$ cat src/rtl/snake_pkg.sv
// Shared snake-game definitions: grid geometry, coordinate widths and the
// food placer state encoding.
`default_nettype none

package snake_pkg;

   localparam int GRID_W = 40;
   localparam int GRID_H = 30;
   localparam int X_W    = 6;
   localparam int Y_W    = 5;
   localparam int RND_W  = 12;

   typedef enum logic [2:0] {
      S_IDLE   = 3'd0,
      S_DRAW   = 3'd1,
      S_SAMPLE = 3'd2,
      S_QUERY  = 3'd3,
      S_WAIT   = 3'd4,
      S_SCAN_Q = 3'd5,
      S_SCAN_W = 3'd6
   } state_e;

endpackage

`default_nettype wire

$ cat src/rtl/food_placer_if.sv
// Food placer bundle: request, random source, occupancy query and result.
// The master side is the placer itself; the slave side is the game logic.
`default_nettype none

interface food_placer_if;

   logic                         req;
   logic                         rnd_en;
   logic [snake_pkg::RND_W-1:0]  rnd_data;
   logic                         occ_rd;
   logic [snake_pkg::X_W-1:0]    occ_x;
   logic [snake_pkg::Y_W-1:0]    occ_y;
   logic                         occ_hit;
   logic [snake_pkg::X_W-1:0]    food_x;
   logic [snake_pkg::Y_W-1:0]    food_y;
   logic                         food_valid;
   logic                         busy;
   logic                         grid_full;

   modport master (
      input  req, rnd_data, occ_hit,
      output rnd_en, occ_rd, occ_x, occ_y, food_x, food_y, food_valid, busy, grid_full
   );

   modport slave (
      output req, rnd_data, occ_hit,
      input  rnd_en, occ_rd, occ_x, occ_y, food_x, food_y, food_valid, busy, grid_full
   );

endinterface

`default_nettype wire

$ cat src/rtl/food_placer.sv
// Picks a free grid cell for the next food item: random draws from an
// external LFSR first, then a raster scan when the draws keep failing.
`default_nettype none

module food_placer #(
   parameter int GRID_W    = snake_pkg::GRID_W,
   parameter int GRID_H    = snake_pkg::GRID_H,
   parameter int MAX_TRIES = 16
) (
   input  wire logic      clk,
   input  wire logic      rst,
   food_placer_if.master  fp_if
);

   import snake_pkg::*;

   localparam int                TRY_W    = (MAX_TRIES > 1) ? $clog2(MAX_TRIES) : 1;
   localparam logic [TRY_W-1:0]  TRY_LAST = TRY_W'(MAX_TRIES - 1);
   localparam logic [X_W-1:0]    LAST_X   = X_W'(GRID_W - 1);
   localparam logic [Y_W-1:0]    LAST_Y   = Y_W'(GRID_H - 1);

   state_e            state_q;
   logic [TRY_W-1:0]  try_q;
   logic [X_W-1:0]    scan_x_q;
   logic [Y_W-1:0]    scan_y_q;
   logic              rnd_en_q;
   logic              occ_rd_q;
   logic [X_W-1:0]    occ_x_q;
   logic [Y_W-1:0]    occ_y_q;
   logic [X_W-1:0]    food_x_q;
   logic [Y_W-1:0]    food_y_q;
   logic              food_valid_q;
   logic              grid_full_q;
   logic              busy_q;

   logic [X_W-1:0]    w_cand_x;
   logic [Y_W-1:0]    w_cand_y;
   logic              w_cand_ok;
   logic              w_tries_done;
   logic              w_scan_last_x;
   logic              w_scan_last_y;
   logic [X_W-1:0]    w_scan_nx;
   logic [Y_W-1:0]    w_scan_ny;
   logic              w_unused_msb;

   // The LFSR MSB is deliberately not part of the candidate coordinate.
   assign w_cand_x      = fp_if.rnd_data[X_W-1:0];
   assign w_cand_y      = fp_if.rnd_data[X_W+Y_W-1:X_W];
   assign w_unused_msb  = fp_if.rnd_data[RND_W-1];
   assign w_cand_ok     = (w_cand_x <= LAST_X) && (w_cand_y <= LAST_Y);
   assign w_tries_done  = (try_q == TRY_LAST);

   assign w_scan_last_x = (scan_x_q == LAST_X);
   assign w_scan_last_y = (scan_y_q == LAST_Y);
   assign w_scan_nx     = w_scan_last_x ? '0 : scan_x_q + X_W'(1);
   assign w_scan_ny     = w_scan_last_x ? scan_y_q + Y_W'(1) : scan_y_q;

   always_ff @(posedge clk or negedge rst) begin
      if (!rst) begin
         state_q      <= S_IDLE;
         try_q        <= '0;
         scan_x_q     <= '0;
         scan_y_q     <= '0;
         rnd_en_q     <= 1'b0;
         occ_rd_q     <= 1'b0;
         occ_x_q      <= '0;
         occ_y_q      <= '0;
         food_x_q     <= '0;
         food_y_q     <= '0;
         food_valid_q <= 1'b0;
         grid_full_q  <= 1'b0;
         busy_q       <= 1'b0;
      end else begin
         // Strobes are raised on entry to DRAW/QUERY/SCAN_Q so they line up
         // with the state that owns them and never overlap.
         rnd_en_q <= 1'b0;
         occ_rd_q <= 1'b0;
         case (state_q)
            S_IDLE: begin
               if (fp_if.req) begin
                  state_q      <= S_DRAW;
                  rnd_en_q     <= 1'b1;
                  busy_q       <= 1'b1;
                  food_valid_q <= 1'b0;
                  grid_full_q  <= 1'b0;
                  try_q        <= '0;
               end
            end
            S_DRAW: begin
               state_q <= S_SAMPLE;
            end
            S_SAMPLE: begin
               if (w_cand_ok) begin
                  state_q  <= S_QUERY;
                  occ_rd_q <= 1'b1;
                  occ_x_q  <= w_cand_x;
                  occ_y_q  <= w_cand_y;
               end else if (w_tries_done) begin
                  state_q  <= S_SCAN_Q;
                  occ_rd_q <= 1'b1;
                  occ_x_q  <= '0;
                  occ_y_q  <= '0;
                  scan_x_q <= '0;
                  scan_y_q <= '0;
               end else begin
                  state_q  <= S_DRAW;
                  rnd_en_q <= 1'b1;
                  try_q    <= try_q + TRY_W'(1);
               end
            end
            S_QUERY: begin
               state_q <= S_WAIT;
            end
            S_WAIT: begin
               if (!fp_if.occ_hit) begin
                  state_q      <= S_IDLE;
                  busy_q       <= 1'b0;
                  food_x_q     <= occ_x_q;
                  food_y_q     <= occ_y_q;
                  food_valid_q <= 1'b1;
               end else if (w_tries_done) begin
                  state_q  <= S_SCAN_Q;
                  occ_rd_q <= 1'b1;
                  occ_x_q  <= '0;
                  occ_y_q  <= '0;
                  scan_x_q <= '0;
                  scan_y_q <= '0;
               end else begin
                  state_q  <= S_DRAW;
                  rnd_en_q <= 1'b1;
                  try_q    <= try_q + TRY_W'(1);
               end
            end
            S_SCAN_Q: begin
               state_q <= S_SCAN_W;
            end
            S_SCAN_W: begin
               if (!fp_if.occ_hit) begin
                  state_q      <= S_IDLE;
                  busy_q       <= 1'b0;
                  food_x_q     <= scan_x_q;
                  food_y_q     <= scan_y_q;
                  food_valid_q <= 1'b1;
               end else if (w_scan_last_x && w_scan_last_y) begin
                  state_q     <= S_IDLE;
                  busy_q      <= 1'b0;
                  grid_full_q <= 1'b1;
               end else begin
                  state_q  <= S_SCAN_Q;
                  occ_rd_q <= 1'b1;
                  scan_x_q <= w_scan_nx;
                  scan_y_q <= w_scan_ny;
                  occ_x_q  <= w_scan_nx;
                  occ_y_q  <= w_scan_ny;
               end
            end
            default: begin
               state_q <= S_IDLE;
               busy_q  <= 1'b0;
            end
         endcase
      end
   end

   assign fp_if.rnd_en     = rnd_en_q;
   assign fp_if.occ_rd     = occ_rd_q;
   assign fp_if.occ_x      = occ_x_q;
   assign fp_if.occ_y      = occ_y_q;
   assign fp_if.food_x     = food_x_q;
   assign fp_if.food_y     = food_y_q;
   assign fp_if.food_valid = food_valid_q;
   assign fp_if.grid_full  = grid_full_q;
   assign fp_if.busy       = busy_q;

endmodule

`default_nettype wire

$ cat src/flat_wrapper.sv
// flat-port wrapper written by rule: the top's interface ports become plain ports
module food_placer_flat import snake_pkg::*;
#(
   parameter int GRID_W    = snake_pkg::GRID_W,
   parameter int GRID_H    = snake_pkg::GRID_H,
   parameter int MAX_TRIES = 16
)
  (clk, rst, fp_if_req, fp_if_rnd_data, fp_if_occ_hit, fp_if_rnd_en, fp_if_occ_rd, fp_if_occ_x, fp_if_occ_y, fp_if_food_x, fp_if_food_y, fp_if_food_valid, fp_if_busy, fp_if_grid_full);
  food_placer_if fp_if_i ();
  input  wire logic clk;
  input  wire logic rst;
  input wire logic [$bits(fp_if_i.req)-1:0] fp_if_req;
  input wire logic [$bits(fp_if_i.rnd_data)-1:0] fp_if_rnd_data;
  input wire logic [$bits(fp_if_i.occ_hit)-1:0] fp_if_occ_hit;
  output wire logic [$bits(fp_if_i.rnd_en)-1:0] fp_if_rnd_en;
  output wire logic [$bits(fp_if_i.occ_rd)-1:0] fp_if_occ_rd;
  output wire logic [$bits(fp_if_i.occ_x)-1:0] fp_if_occ_x;
  output wire logic [$bits(fp_if_i.occ_y)-1:0] fp_if_occ_y;
  output wire logic [$bits(fp_if_i.food_x)-1:0] fp_if_food_x;
  output wire logic [$bits(fp_if_i.food_y)-1:0] fp_if_food_y;
  output wire logic [$bits(fp_if_i.food_valid)-1:0] fp_if_food_valid;
  output wire logic [$bits(fp_if_i.busy)-1:0] fp_if_busy;
  output wire logic [$bits(fp_if_i.grid_full)-1:0] fp_if_grid_full;
  assign fp_if_i.req = fp_if_req;
  assign fp_if_i.rnd_data = fp_if_rnd_data;
  assign fp_if_i.occ_hit = fp_if_occ_hit;
  assign fp_if_rnd_en = fp_if_i.rnd_en;
  assign fp_if_occ_rd = fp_if_i.occ_rd;
  assign fp_if_occ_x = fp_if_i.occ_x;
  assign fp_if_occ_y = fp_if_i.occ_y;
  assign fp_if_food_x = fp_if_i.food_x;
  assign fp_if_food_y = fp_if_i.food_y;
  assign fp_if_food_valid = fp_if_i.food_valid;
  assign fp_if_busy = fp_if_i.busy;
  assign fp_if_grid_full = fp_if_i.grid_full;
  food_placer #(.GRID_W(GRID_W), .GRID_H(GRID_H), .MAX_TRIES(MAX_TRIES)) u_core (.clk(clk), .rst(rst), .fp_if(fp_if_i));
endmodule
$ cat config.mk
export PLATFORM = asap7
export DESIGN_NAME = food_placer_flat
export DESIGN_NICKNAME = d
export VERILOG_FILES = /design/src/rtl/snake_pkg.sv /design/src/rtl/food_placer_if.sv /design/src/rtl/food_placer.sv /design/src/flat_wrapper.sv
export SDC_FILE = /design/constraint.sdc
export NUM_CORES = 1
export LEC_CHECK = 0
export ABC_CLOCK_PERIOD_IN_PS = 520
export BUFFER_PORTS_ARGS = -buffer_cell BUFx2_ASAP7_75t_R
export CAP_MARGIN = 20
export CORE_MARGIN = 1.2
export CORE_UTILIZATION = 45
export CORNER = WC
export DETAILED_ROUTE_END_ITERATION = 12
export GPL_ROUTABILITY_DRIVEN = 0
export PLACE_DENSITY = 0.65
export SKIP_CTS_REPAIR_TIMING = 1
export SYNTH_ARGS = -nofsm -noshare
export SYNTH_HDL_FRONTEND = slang
export SYNTH_SLANG_ARGS = --single-unit
export TNS_END_PERCENT = 30
$ cat constraint.sdc
# times in ps, capacitances in fF
create_clock -name clk -period 520 [get_ports clk]
set_input_delay 0 -clock clk [delete_from_list [all_inputs] [get_ports clk]]
set_output_delay 0 -clock clk [all_outputs]
set_load 0.5 [all_outputs]
-- Yosys cells after proc, flatten, opt, wreduce, memory -nomap -nowiden
Index checks and enable logic that the tools add are counted.
- memory bits (read-only): 0
- latch bits: 0
- word-level logic and storage cells: 117
- register bits: 45
- bits in writable memories: 0
- memories kept: 0
- add/sub/neg operators: 3
- bitwise operators: 1
- order comparisons: 2
- multipliers: 0
- shift-type cells: 0
- mux-type cells: 62
- eq/ne operators: 19
- divide/modulo/power cells: 0
- reduce and logical (&&, ||, !) cells: 17
- operator list (operator ; number):
    6-bit 2-to-1 mux ; 11
    5-bit 2-to-1 mux ; 11
    6-bit case mux with 3 select lines ; 2
    5-bit case mux with 3 select lines ; 2
    3-bit case mux with 7 select lines ; 1
    3-bit 2-to-1 mux ; 6
    1-bit 2-to-1 mux ; 17
    4-bit 2-to-1 mux ; 4
    2-bit inequality test (second input constant) ; 8
    4-bit AND reduction ; 4
    4-bit case mux with 3 select lines ; 1
    6-bit case mux with 2 select lines ; 1
    5-bit case mux with 2 select lines ; 1
    3-bit == test (second input constant) ; 3
    6-bit by 1-bit adder with 6-bit output (second input constant) ; 1
    3-bit by 2-bit == test with 1-bit output (second input constant) ; 2
    6-bit == test (second input constant) ; 1
    6-bit less-or-equal comparator (second input constant) ; 1
    1-bit case mux with 3 select lines ; 2
    3-bit AND reduction ; 2
    2-bit nonzero test ; 3
    3-bit nonzero test ; 2
    5-bit by 1-bit adder with 5-bit output (second input constant) ; 1
    5-bit == test (second input constant) ; 1
    14 further kinds ; 16

-- Longest topological paths before layout
Gate-level depths: netlist of run 1.
- word-level depth: 5
- mapped depth: 8

-- Worst setup path before layout of run 1
Ideal clock, no wire load.
- kind: reg-to-reg
- from: register u_core.scan_x_q[1]
- to: register u_core.scan_y_q[1]
- required time: 484.8 ps
- arrival time: 446.0 ps
- setup time: 35.2 ps
- cell stages (with the launch flop): 9
- slack: 38.9 ps
- cell sequence: DFFASRHQNx1 > BUFx6f > OR3x1 > OR5x1 > BUFx6f > OAI21x1 > BUFx2 > AND3x1 > AO21x1
- longest elaborated chain between the ends: 5
- elaborated cells on any way between the ends: 8
- those cells by class: eq/ne (2); mux (4); reduce/logical (2)
- RTL lines (element ; RTL line ; RTL):
    start: declaration ; food_placer.sv:24 ; logic [X_W-1:0] scan_x_q;
    start signal: assignment ; food_placer.sv:151 ; scan_x_q <= w_scan_nx;
    6-bit == test (*) ; food_placer.sv:53 ; assign w_scan_last_x = (scan_x_q == LAST_X);
    5-bit 2-to-1 mux ; food_placer.sv:56 ; assign w_scan_ny = w_scan_last_x ? scan_y_q + Y_W'(1) : scan_y_q;
    5-bit 2-to-1 mux ; food_placer.sv:144 ; end else if (w_scan_last_x && w_scan_last_y) begin
    5-bit 2-to-1 mux ; food_placer.sv:138 ; if (!fp_if.occ_hit) begin
    5-bit case mux with 3 select lines ; food_placer.sv:78 ; case (state_q)
    end signal: assignment ; food_placer.sv:152 ; scan_y_q <= w_scan_ny;
    end: declaration ; food_placer.sv:25 ; logic [Y_W-1:0] scan_y_q;
Mark *: on every way between the ends. The rest lies on a longest branch, timed or not. The select of a mux whose other input is x is not followed.
A chain may end at the register's enable or synchronous reset.

-- Final worst setup path of run 1
- from: register u_core.scan_x_q[2]
- to: register u_core.scan_x_q[5]
- longest elaborated chain between the ends: 5
- elaborated cells on any way between the ends: 9
- those cells by class: add/sub (1); eq/ne (2); mux (4); reduce/logical (2)
- RTL lines (element ; RTL line ; RTL):
    6-bit by 1-bit adder with 6-bit output / 6-bit == test (equally long branches) ; food_placer.sv:55, food_placer.sv:53 ;
    6-bit 2-to-1 mux ; food_placer.sv:55 ; assign w_scan_nx = w_scan_last_x ? '0 : scan_x_q + X_W'(1);
    6-bit 2-to-1 mux ; food_placer.sv:144 ;
    6-bit 2-to-1 mux ; food_placer.sv:138 ;
    6-bit case mux with 3 select lines ; food_placer.sv:78 ;
Several ways; a longest one is shown, not always the timed one. The select of a mux whose other input is x is not followed.

==> metrics.txt, run 1 <==
post-route clock period utilization=96.9%; Slew headroom=35.1%; Area Growth Syn to Fin=24.7%; Cells after Synth=291; mapped cell area=39.6 um^2; Leakage Power=477 nW; dpl hpwl=607 um; num ports=43; Clock Path Buffers=2; row count=34; Area contributors post-synth=DFFASRHQNx1 43%, AO21x1 6.0%, INVx1 5.1%; Hold EP=u_core.fp_if.occ_x[5]$_DFFE_PN0P_; Max-Cap Viols=0; Initial Util=46.4%; HP Class=input port to flip-flop; Max stage delay on crit path=105 ps; DR WL/cell=1.68 um; Hold Path Cell Cnt=5; final setup fails=0; DRC viols=0; R2R Setup Slk=16 ps; Worst Path Required=571 ps; placed cells=444; PwrDens=7080 nW/um^2; final wirelength=815 um; proportion of layout cells with a drive suffix above 1=34.6%; leading area contributor after synthesis=DFFASRHQNx1; worst hold slack=5.49 ps; R2R depth=5; Sw Share=37.4%; Port Buffers=41; #FFs+latches synth=45; CTS tree=done; worst setup margin=16.0 ps; Critical Path, Cell by Cell=OR3x1, OR5x1, OAI21x1, NAND2x1, OAI21x1; pre-CTS WS=32.6 ps; Main synth FF type=DFFASRHQNx1; via count=3,043; Routed Antenna Nets=0; first-pass GRT wire length=1.28 mm; Tot GR Track Use=7.15%; Comb power frac=51.1%; Slew Viols, Final=0; Final Hold Fails=0; post-synthesis sequential area ratio=43.1%; Highest Clock Rate=1980 MHz; Clk network pwr share=11.7%; largest net degree at the start of global routing=26; post-synthesis cell type count=36; Clk Latency, worst-skew pair=85 ps; Crit Path Class=flip-flop to flip-flop; setup_tns=0 ps; status=completed; Via-to-Cell Ratio=6.29; CP max stage cell=DFFASRHQNx1; Flop pwr share=37.2%; post-layout util=57.9%; most frequent cell after synthesis=INVx1; Setup crit end kind=flip-flop; initial drt markers=115; die height=11.8 um; Critical Path Source Type=flip-flop; DIE AREA=139 um^2; CTS Sinks=45; total congestion overflow=0; critical register-to-register path startpoint=u_core.scan_x_q[2]$_DFFE_PN0P_; First-pass DRT Iterations=4; syn_area_per_cell=0.136 um^2; Sw Pwr=0.000131 W; post-synth top area share=43.1%; R2R Path End=u_core.scan_x_q[5]$_DFFE_PN0P_; CTS root buf=BUFx2; CTS buffer count=5; P_int=0.000218 W; worst slew pin tran=208 ps; worst endpoint data arrival time=555 ps; H-tree depth=2; RSZ-0062 raised after global routing=no; Antenna Cells=0; hold_sp=fp_if_rnd_data[5]; Core ar.=85.3 um^2; Crit Path Max Fanout=13; CP dominant cell by count=OAI21x1; worst clock skew=10.2 ps; Final Non-Filler Cells=484; synth warn=1; Die X=11.8 um; vias in the first global route=2,662; Worst-path clk slew=66 ps; nets@finish=431; crit path time final=504 ps; Synth async-reset ratio=100%; Post-synth top cells=46 x INVx1, 45 x DFFASRHQNx1, 27 x AO21x1; maximum vdd drop=1810 uV
power groups by stage:
stage	combinational [W]	clock [W]	sequential, W
after detailed placement	0.000176	0	0.000132
after CTS	0.000176	0.0000417	0.000130
final	0.000179	0.0000410	0.000130
after global placement	0.000175	0	0.000132
after global routing	0.000190	0.0000443	0.000132
after floorplan	0.000138	0	0.000130
flip-flops by register name, summed over array words and instances (netlist names):
signal / count
u_core.fp_if.food_x: 6
u_core.fp_if.occ_x: 6
u_core.scan_x_q: 6
u_core.fp_if.food_y: 5
u_core.fp_if.occ_y: 5
u_core.scan_y_q: 5
u_core.try_q: 4
u_core.state_q: 3
u_core.fp_if.busy: 1
u_core.fp_if.food_valid: 1
u_core.fp_if.grid_full: 1
u_core.fp_if.occ_rd: 1
u_core.fp_if.rnd_en: 1
stage by stage:
step                      power, W  area, um^2
after floorplan           0.000267        41.5
after global placement    0.000307        46.3
after detailed placement  0.000308        46.3
after CTS                 0.000348        47.0
after global routing      0.000366        49.4
final                     0.000350        49.4
critical path: cells and delay by family (launching register included):
kind               cells  cell delay, ps
and+or+nand+nor        3             246
AOI/OAI and AO/OA      2             118
DFF                    1             105
metal layers:
| metal | global-route usage [%] | wire length (um) | vias to the layer above |
|---|---|---|---|
| M7 | 0 | 0 | - |
| M6 | 0 | 0 | 0 |
| M5 | 2.04 | 32 | 0 |
| M4 | 1.83 | 73 | 29 |
| M3 | 14.3 | 398 | 167 |
| M2 | 16.7 | 311 | 1657 |
| M1 | - | - | 1190 |
kinds of logic after synthesis:
| group | share of synthesized area [%] |
|---|---|
| buffers and inverters | 9.32 |
| and+or+nand+nor | 22.2 |
| other | 0.110 |
| xor gates and xnor gates | 1.22 |
| AOI/OAI and AO/OA | 24.1 |
| DFF | 43.1 |
worst max path at each step:
| stage | start | slack [ps] | end |
|---|---|---|---|
| 2_1_floorplan | u_core.scan_x_q[1]$_DFFE_PN0P_ | 39 | u_core.scan_y_q[1]$_DFFE_PN0P_ |
| 3_3_place_gp | u_core.scan_x_q[2]$_DFFE_PN0P_ | 37 | u_core.scan_x_q[0]$_DFFE_PN0P_ |
| 3_5_place_dp | u_core.scan_x_q[2]$_DFFE_PN0P_ | 33 | u_core.scan_x_q[5]$_DFFE_PN0P_ |
| 5_1_grt | u_core.scan_x_q[1]$_DFFE_PN0P_ | 1 | u_core.scan_x_q[5]$_DFFE_PN0P_ |
| 6_report | u_core.scan_x_q[2]$_DFFE_PN0P_ | 16 | u_core.scan_x_q[5]$_DFFE_PN0P_ |
| 4_1_cts | u_core.scan_x_q[2]$_DFFE_PN0P_ | 23 | u_core.scan_x_q[5]$_DFFE_PN0P_ |
layout by cell type (no fill, tap or decap), drive strengths merged, types with 2 or more instances in the layout:
master     instances
AND4               4
DFFASRHQN         45
AO21              27
AOI21              4
OR3               11
OAI21              7
AND2              10
NOR3               2
OR4                7
OR5                3
OAI22              3
NOR2              17
OA21              15
AO32               7
AND3              14
BUF               98
TIEHI             45
NAND2             22
AO31               2
INV               49
AO22              12
AOI22              2
XOR2               2
final cells by class:
cell class                 instances  area (um^2)
fill                             499         35.9
multi-input combinational        179         18.8
sequential                        45         17.1
timing repair buffer              92         6.78
inverter                          47         2.08
tap                               68         1.98
tie                               45         1.97
clock buffer                       6        0.539
clock inverter                     2        0.160
Power figures use the tool's default switching activity.
==> run 2, diff against run 1 <==
--- a/config.mk
+++ b/config.mk
@@ -5,10 +5,10 @@
 export SDC_FILE = /design/constraint.sdc
 export NUM_CORES = 1
 export LEC_CHECK = 0
+export ABC_AREA = 1
 export ABC_CLOCK_PERIOD_IN_PS = 520
 export BUFFER_PORTS_ARGS = -buffer_cell BUFx2_ASAP7_75t_R
 export CAP_MARGIN = 20
-export CORE_MARGIN = 1.2
 export CORE_UTILIZATION = 45
 export CORNER = WC
 export DETAILED_ROUTE_END_ITERATION = 12
==> metrics.txt, run 2 <==
Clk Latency, worst-skew pair=86 ps; critical register-to-register path startpoint=u_core.scan_x_q[1]$_DFFE_PN0P_; Routed Antenna Nets=0; R2R depth=7; Worst Setup EP=u_core.scan_y_q[2]$_DFFE_PN0P_; CTS buffer count=5; nets@finish=437; RSZ-0062 raised after global routing=no; Highest Clock Rate=2000 MHz; First-pass DRT Iterations=2; syn_area_per_cell=0.136 um^2; H-tree depth=2; Core ar.=86.3 um^2; mapped cell area=40.3 um^2; Slew headroom=35.3%; Leakage Power=462 nW; R2R Setup Slk=19 ps; Max-Cap Viols=0; via count=2,874; commonest non-fill, non-tap cell in the layout=BUFx2; Via-to-Cell Ratio=5.87; worst hold slack=7.73 ps; post-layout util=58.2%; Antenna Cells=0; final wirelength=768 um; Worst-path clk slew=68 ps; #FFs+latches synth=45; worst endpoint data arrival time=558 ps; first-pass GRT wire length=1.19 mm; status=completed; Total Power=0.000410 W; Clock Path Buffers=2; row count=34; DRC viols=0; DR WL/cell=1.57 um; vias in the first global route=2,488; Setup crit end kind=flip-flop; crit path time final=501 ps; initial drt markers=34; worst slew pin tran=207 ps; Crit Path Max Fanout=22; Post-synth top cells=53 x INVx1, 45 x DFFASRHQNx1, 35 x NAND2x1; Cells after Synth=297; DIE AREA=131 um^2; synth warn=1; most frequent cells in the layout=87 x BUFx2, 53 x INVx1, 45 x DFFASRHQNx1, 45 x TIEHIx1, 35 x NAND2x1; dpl hpwl=593 um; Fill cells=511; most frequent cell after synthesis=INVx1; post-synthesis cell type count=28; maximum vdd drop=2180 uV; worst clock skew=10.6 ps; die height=11.5 um; R2R Path End=u_core.scan_y_q[2]$_DFFE_PN0P_; proportion of layout cells with a drive suffix above 1=32.9%; Final Non-Filler Cells=490; CTS tree=done; Worst Path Required=578 ps; Port Buffers=41; total congestion overflow=0; CTS Sinks=45; Tot GR Track Use=6.96%; leading area contributor after synthesis=DFFASRHQNx1; Crit Path Class=flip-flop to flip-flop; HP Class=input port to flip-flop; Main synth FF type=DFFASRHQNx1; post-route clock period utilization=96.3%; Initial Util=46.8%; PwrDens=8160 nW/um^2; Area Growth Syn to Fin=24.5%; Final Hold Fails=0; Synth async-reset ratio=100%; post-synthesis sequential area ratio=42.3%; num ports=43; final setup fails=0; post-synth top area share=42.3%; CP startpoint=u_core.scan_x_q[1]$_DFFE_PN0P_; largest net degree at the start of global routing=31; Critical Path Source Type=flip-flop; CTS root buf=BUFx2; Area contributors post-synth=DFFASRHQNx1 42%, NAND2x1 7.6%, OAI21x1 6.1%; setup_tns=0 ps; placed cells=448; Die X=11.5 um; Slew Viols, Final=0
==> run 2: metal layers <==
layer	routed length (um)	part of all wire [%]	GRT usage [%]	vias to the layer above
M4	54	7.0	2.04	29
M6	0	0	0	0
M2	326	42	17.1	1573
M5	29	3.8	2.15	0
M3	358	47	12.9	129
M7	0	0	0	-
M1	-	-	-	1143
==> run 2: critical path, cell delays in order (launching register included) <==
cell and delay, ps:
DFFASRHQNx1 133, NOR2x2 37, NAND2x2 34, NOR2x2 46, AOI21x1 57, NOR2x2 86, NAND2x1 36, OA21x2 37
==> run 2: how the worst min path moves through the flow <==
stage | start | endpoint | slack (ps) | depth (start not counted)
floorplan | rst | u_core.fp_if.busy$_DFFE_PN0P_ | -28 | 0
global placement | fp_if_rnd_data[1] | u_core.fp_if.occ_x[1]$_DFFE_PN0P_ | 40 | 3
detailed placement | fp_if_rnd_data[1] | u_core.fp_if.occ_x[1]$_DFFE_PN0P_ | 41 | 3
CTS | fp_if_rnd_data[2] | u_core.fp_if.occ_x[2]$_DFFE_PN0P_ | -67 | 3
global route | fp_if_req | u_core.fp_if.busy$_DFFE_PN0P_ | 3 | 5
finish | fp_if_req | u_core.fp_if.busy$_DFFE_PN0P_ | 8 | 5
==> run 2: cell families after synthesis <==
kind of cell / synth area share [%]
buffers and inverters: 8.24
xor gates and xnor gates: 3.18
DFF: 42.3
AOI/OAI and AO/OA: 24.0
other: 0.108
and+or+nand+nor: 22.2
==> run 2: layout make-up <==
type	instances	area [um^2]	area share, %
multi-input cells	186	19.9	39.6
flip-flops and latches	45	17.1	34.0
repair buffers	83	6.07	12.1
inverters	55	2.45	4.88
well taps	68	1.98	3.95
tie cells	45	1.97	3.92
clock buffers	6	0.569	1.13
clock inverters	2	0.204	0.407
==> run 2: per-stage QoR <==
stage	instance area, um^2	worst slack, ps
final	50.2	19.3
after global routing	50.2	0.0688
after CTS	47.7	21.1
after detailed placement	46.9	34.2
after global placement	46.9	42.9
after floorplan	42.3	82.1
==> run 2: power breakdown <==
| part | leakage (nW) | internal [W] | switching [W] |
|---|---|---|---|
| clock network | 12.5 | 0.0000162 | 0.0000278 |
| registers | 105 | 0.000130 | 0.0000278 |
| logic | 344 | 0.0000983 | 0.000110 |
==> run 3, diff against run 2 <==
--- a/config.mk
+++ b/config.mk
@@ -5,15 +5,14 @@
 export SDC_FILE = /design/constraint.sdc
 export NUM_CORES = 1
 export LEC_CHECK = 0
-export ABC_AREA = 1
 export ABC_CLOCK_PERIOD_IN_PS = 520
-export BUFFER_PORTS_ARGS = -buffer_cell BUFx2_ASAP7_75t_R
 export CAP_MARGIN = 20
 export CORE_UTILIZATION = 45
 export CORNER = WC
 export DETAILED_ROUTE_END_ITERATION = 12
+export DONT_BUFFER_PORTS = 1
 export GPL_ROUTABILITY_DRIVEN = 0
-export PLACE_DENSITY = 0.65
+export PLACE_DENSITY = 0.6
 export SKIP_CTS_REPAIR_TIMING = 1
 export SYNTH_ARGS = -nofsm -noshare
 export SYNTH_HDL_FRONTEND = slang
==> metrics.txt, run 3 (synthesized netlist as in run 1, its figures left out) <==
status=completed; R2R Setup Slk=35 ps; Clock Path Buffers=2; DR WL/cell=1.72 um; setup_tns=0 ps; Critical Path Source Type=flip-flop; CTS buffer count=5; Clk network pwr share=13.0%; Via-to-Cell Ratio=6.39; Die X=11.4 um; critical register-to-register path startpoint=u_core.scan_x_q[2]$_DFFE_PN0P_; initial drt markers=96; Sw Share=37.8%; Setup crit end kind=flip-flop; Initial Util=46.2%; Slew headroom=43.6%; RSZ-0062 raised after global routing=no; worst clock skew=10.5 ps; Final Hold Fails=0; via count=2,948; Worst Path Required=582 ps; Final Non-Filler Cells=461; Fill cells=519; Antenna Cells=0; total congestion overflow=0; HP Class=input port to asynchronous set/reset pin; Clk Latency, worst-skew pair=85 ps; Leakage Power=461 nW; worst hold slack=5.93 ps; die height=11.4 um; First-pass DRT Iterations=3; Max-Cap Viols=0; crit path time final=485 ps; H-tree depth=2; sequential cell area=17.1 um^2; dpl hpwl=576 um; final wirelength=795 um; Core ar.=85.8 um^2; CTS Sinks=45; PwrDens=7140 nW/um^2; post-route clock period utilization=93.2%; CTS root buf=BUFx2; commonest non-fill, non-tap cell in the layout=BUFx2; DRC viols=0; post-layout util=56.0%; Final Cell Area=48.0 um^2; Routed Antenna Nets=0; worst slew pin tran=181 ps; P_int=0.000213 W; Crit Path Class=flip-flop to flip-flop; worst endpoint data arrival time=546 ps; Area Growth Syn to Fin=21.2%; Flop pwr share=38.4%; Tot GR Track Use=7.44%; row count=34; DIE AREA=129 um^2; placed instance area=43.4 um^2; Sw Pwr=0.000130 W; vias in the first global route=2,401; CP startpoint=u_core.scan_x_q[2]$_DFFE_PN0P_; first-pass GRT wire length=1.21 mm; Slew Viols, Final=0; proportion of layout cells with a drive suffix above 1=30.8%; Crit Path Max Fanout=7; Comb power frac=48.6%; Port Buffers=0; final setup fails=0; area of the multi-input gates=18.8 um^2; nets@finish=408; largest net degree at the start of global routing=46; most frequent cells in the layout=70 x BUFx2, 46 x INVx1, 45 x DFFASRHQNx1, 45 x TIEHIx1, 27 x AO21x1; num ports=43; CTS tree=done; Highest Clock Rate=2060 MHz; Worst-path clk slew=71 ps; placed cells=404; maximum vdd drop=2060 uV
[run 3: stage by stage]
step	setup WS [ps]	power (W)
after floorplan	38.9	0.000267
after global placement	50.9	0.000283
after detailed placement	46.9	0.000283
after CTS	36.3	0.000327
after global routing	13.2	0.000358
final	35.4	0.000343
[run 3: area by class of cell]
cell class | count | share of cell area, %
clock buffers | 6 | 1.19
well taps | 68 | 4.13
multi-input cells | 179 | 39.2
tie cells | 45 | 4.10
inverters | 47 | 4.35
clock inverters | 2 | 0.425
flip-flops and latches | 45 | 35.6
repair buffers | 69 | 11.1
[run 3: worst paths after layout]
| path | end | cells after the start |
|---|---|---|
| setup / recovery | u_core.fp_if.occ_y[1]$_DFFE_PN0P_ | 8 |
| hold / removal | u_core.fp_if.food_x[2]$_DFFE_PN0P_ | 5 |
| setup reg to reg | u_core.fp_if.occ_y[1]$_DFFE_PN0P_ | 8 |
| hold reg to reg | u_core.fp_if.occ_x[5]$_DFFE_PN0P_ | 1 |
| max in group asynchronous | u_core.try_q[0]$_DFFE_PN0P_ | 5 |
| min in group clk | u_core.fp_if.occ_y[3]$_DFFE_PN0P_ | 5 |
[run 3: worst max-delay path: stages, from the launching register on]
cell         delay [ps]
DFFASRHQNx1         106
OR3x1                55
OR5x1                94
BUFx2                54
NAND2x1              26
AO32x1               38
BUFx2                30
AO22x2               30
BUFx2                26
[run 3: metal layers]
layer  vias to the layer above  wire (um)  track usage [%]  share of wire, %
M7                           -          0                0                 0
M6                           0          0                0                 0
M5                           0         32             2.78               4.0
M4                          31         71             2.04               8.9
M3                         149        365             13.2                46
M2                        1624        325             18.7                41
M1                        1144          -                -                 -
[run 3: power groups by stage]
stage,Sequential (W),Combinational (W),Clock [W]
global route,0.000134,0.000177,0.0000475
finish,0.000132,0.000167,0.0000444
CTS,0.000132,0.000150,0.0000452
global placement,0.000134,0.000149,0
floorplan,0.000130,0.000138,0
detailed placement,0.000134,0.000149,0
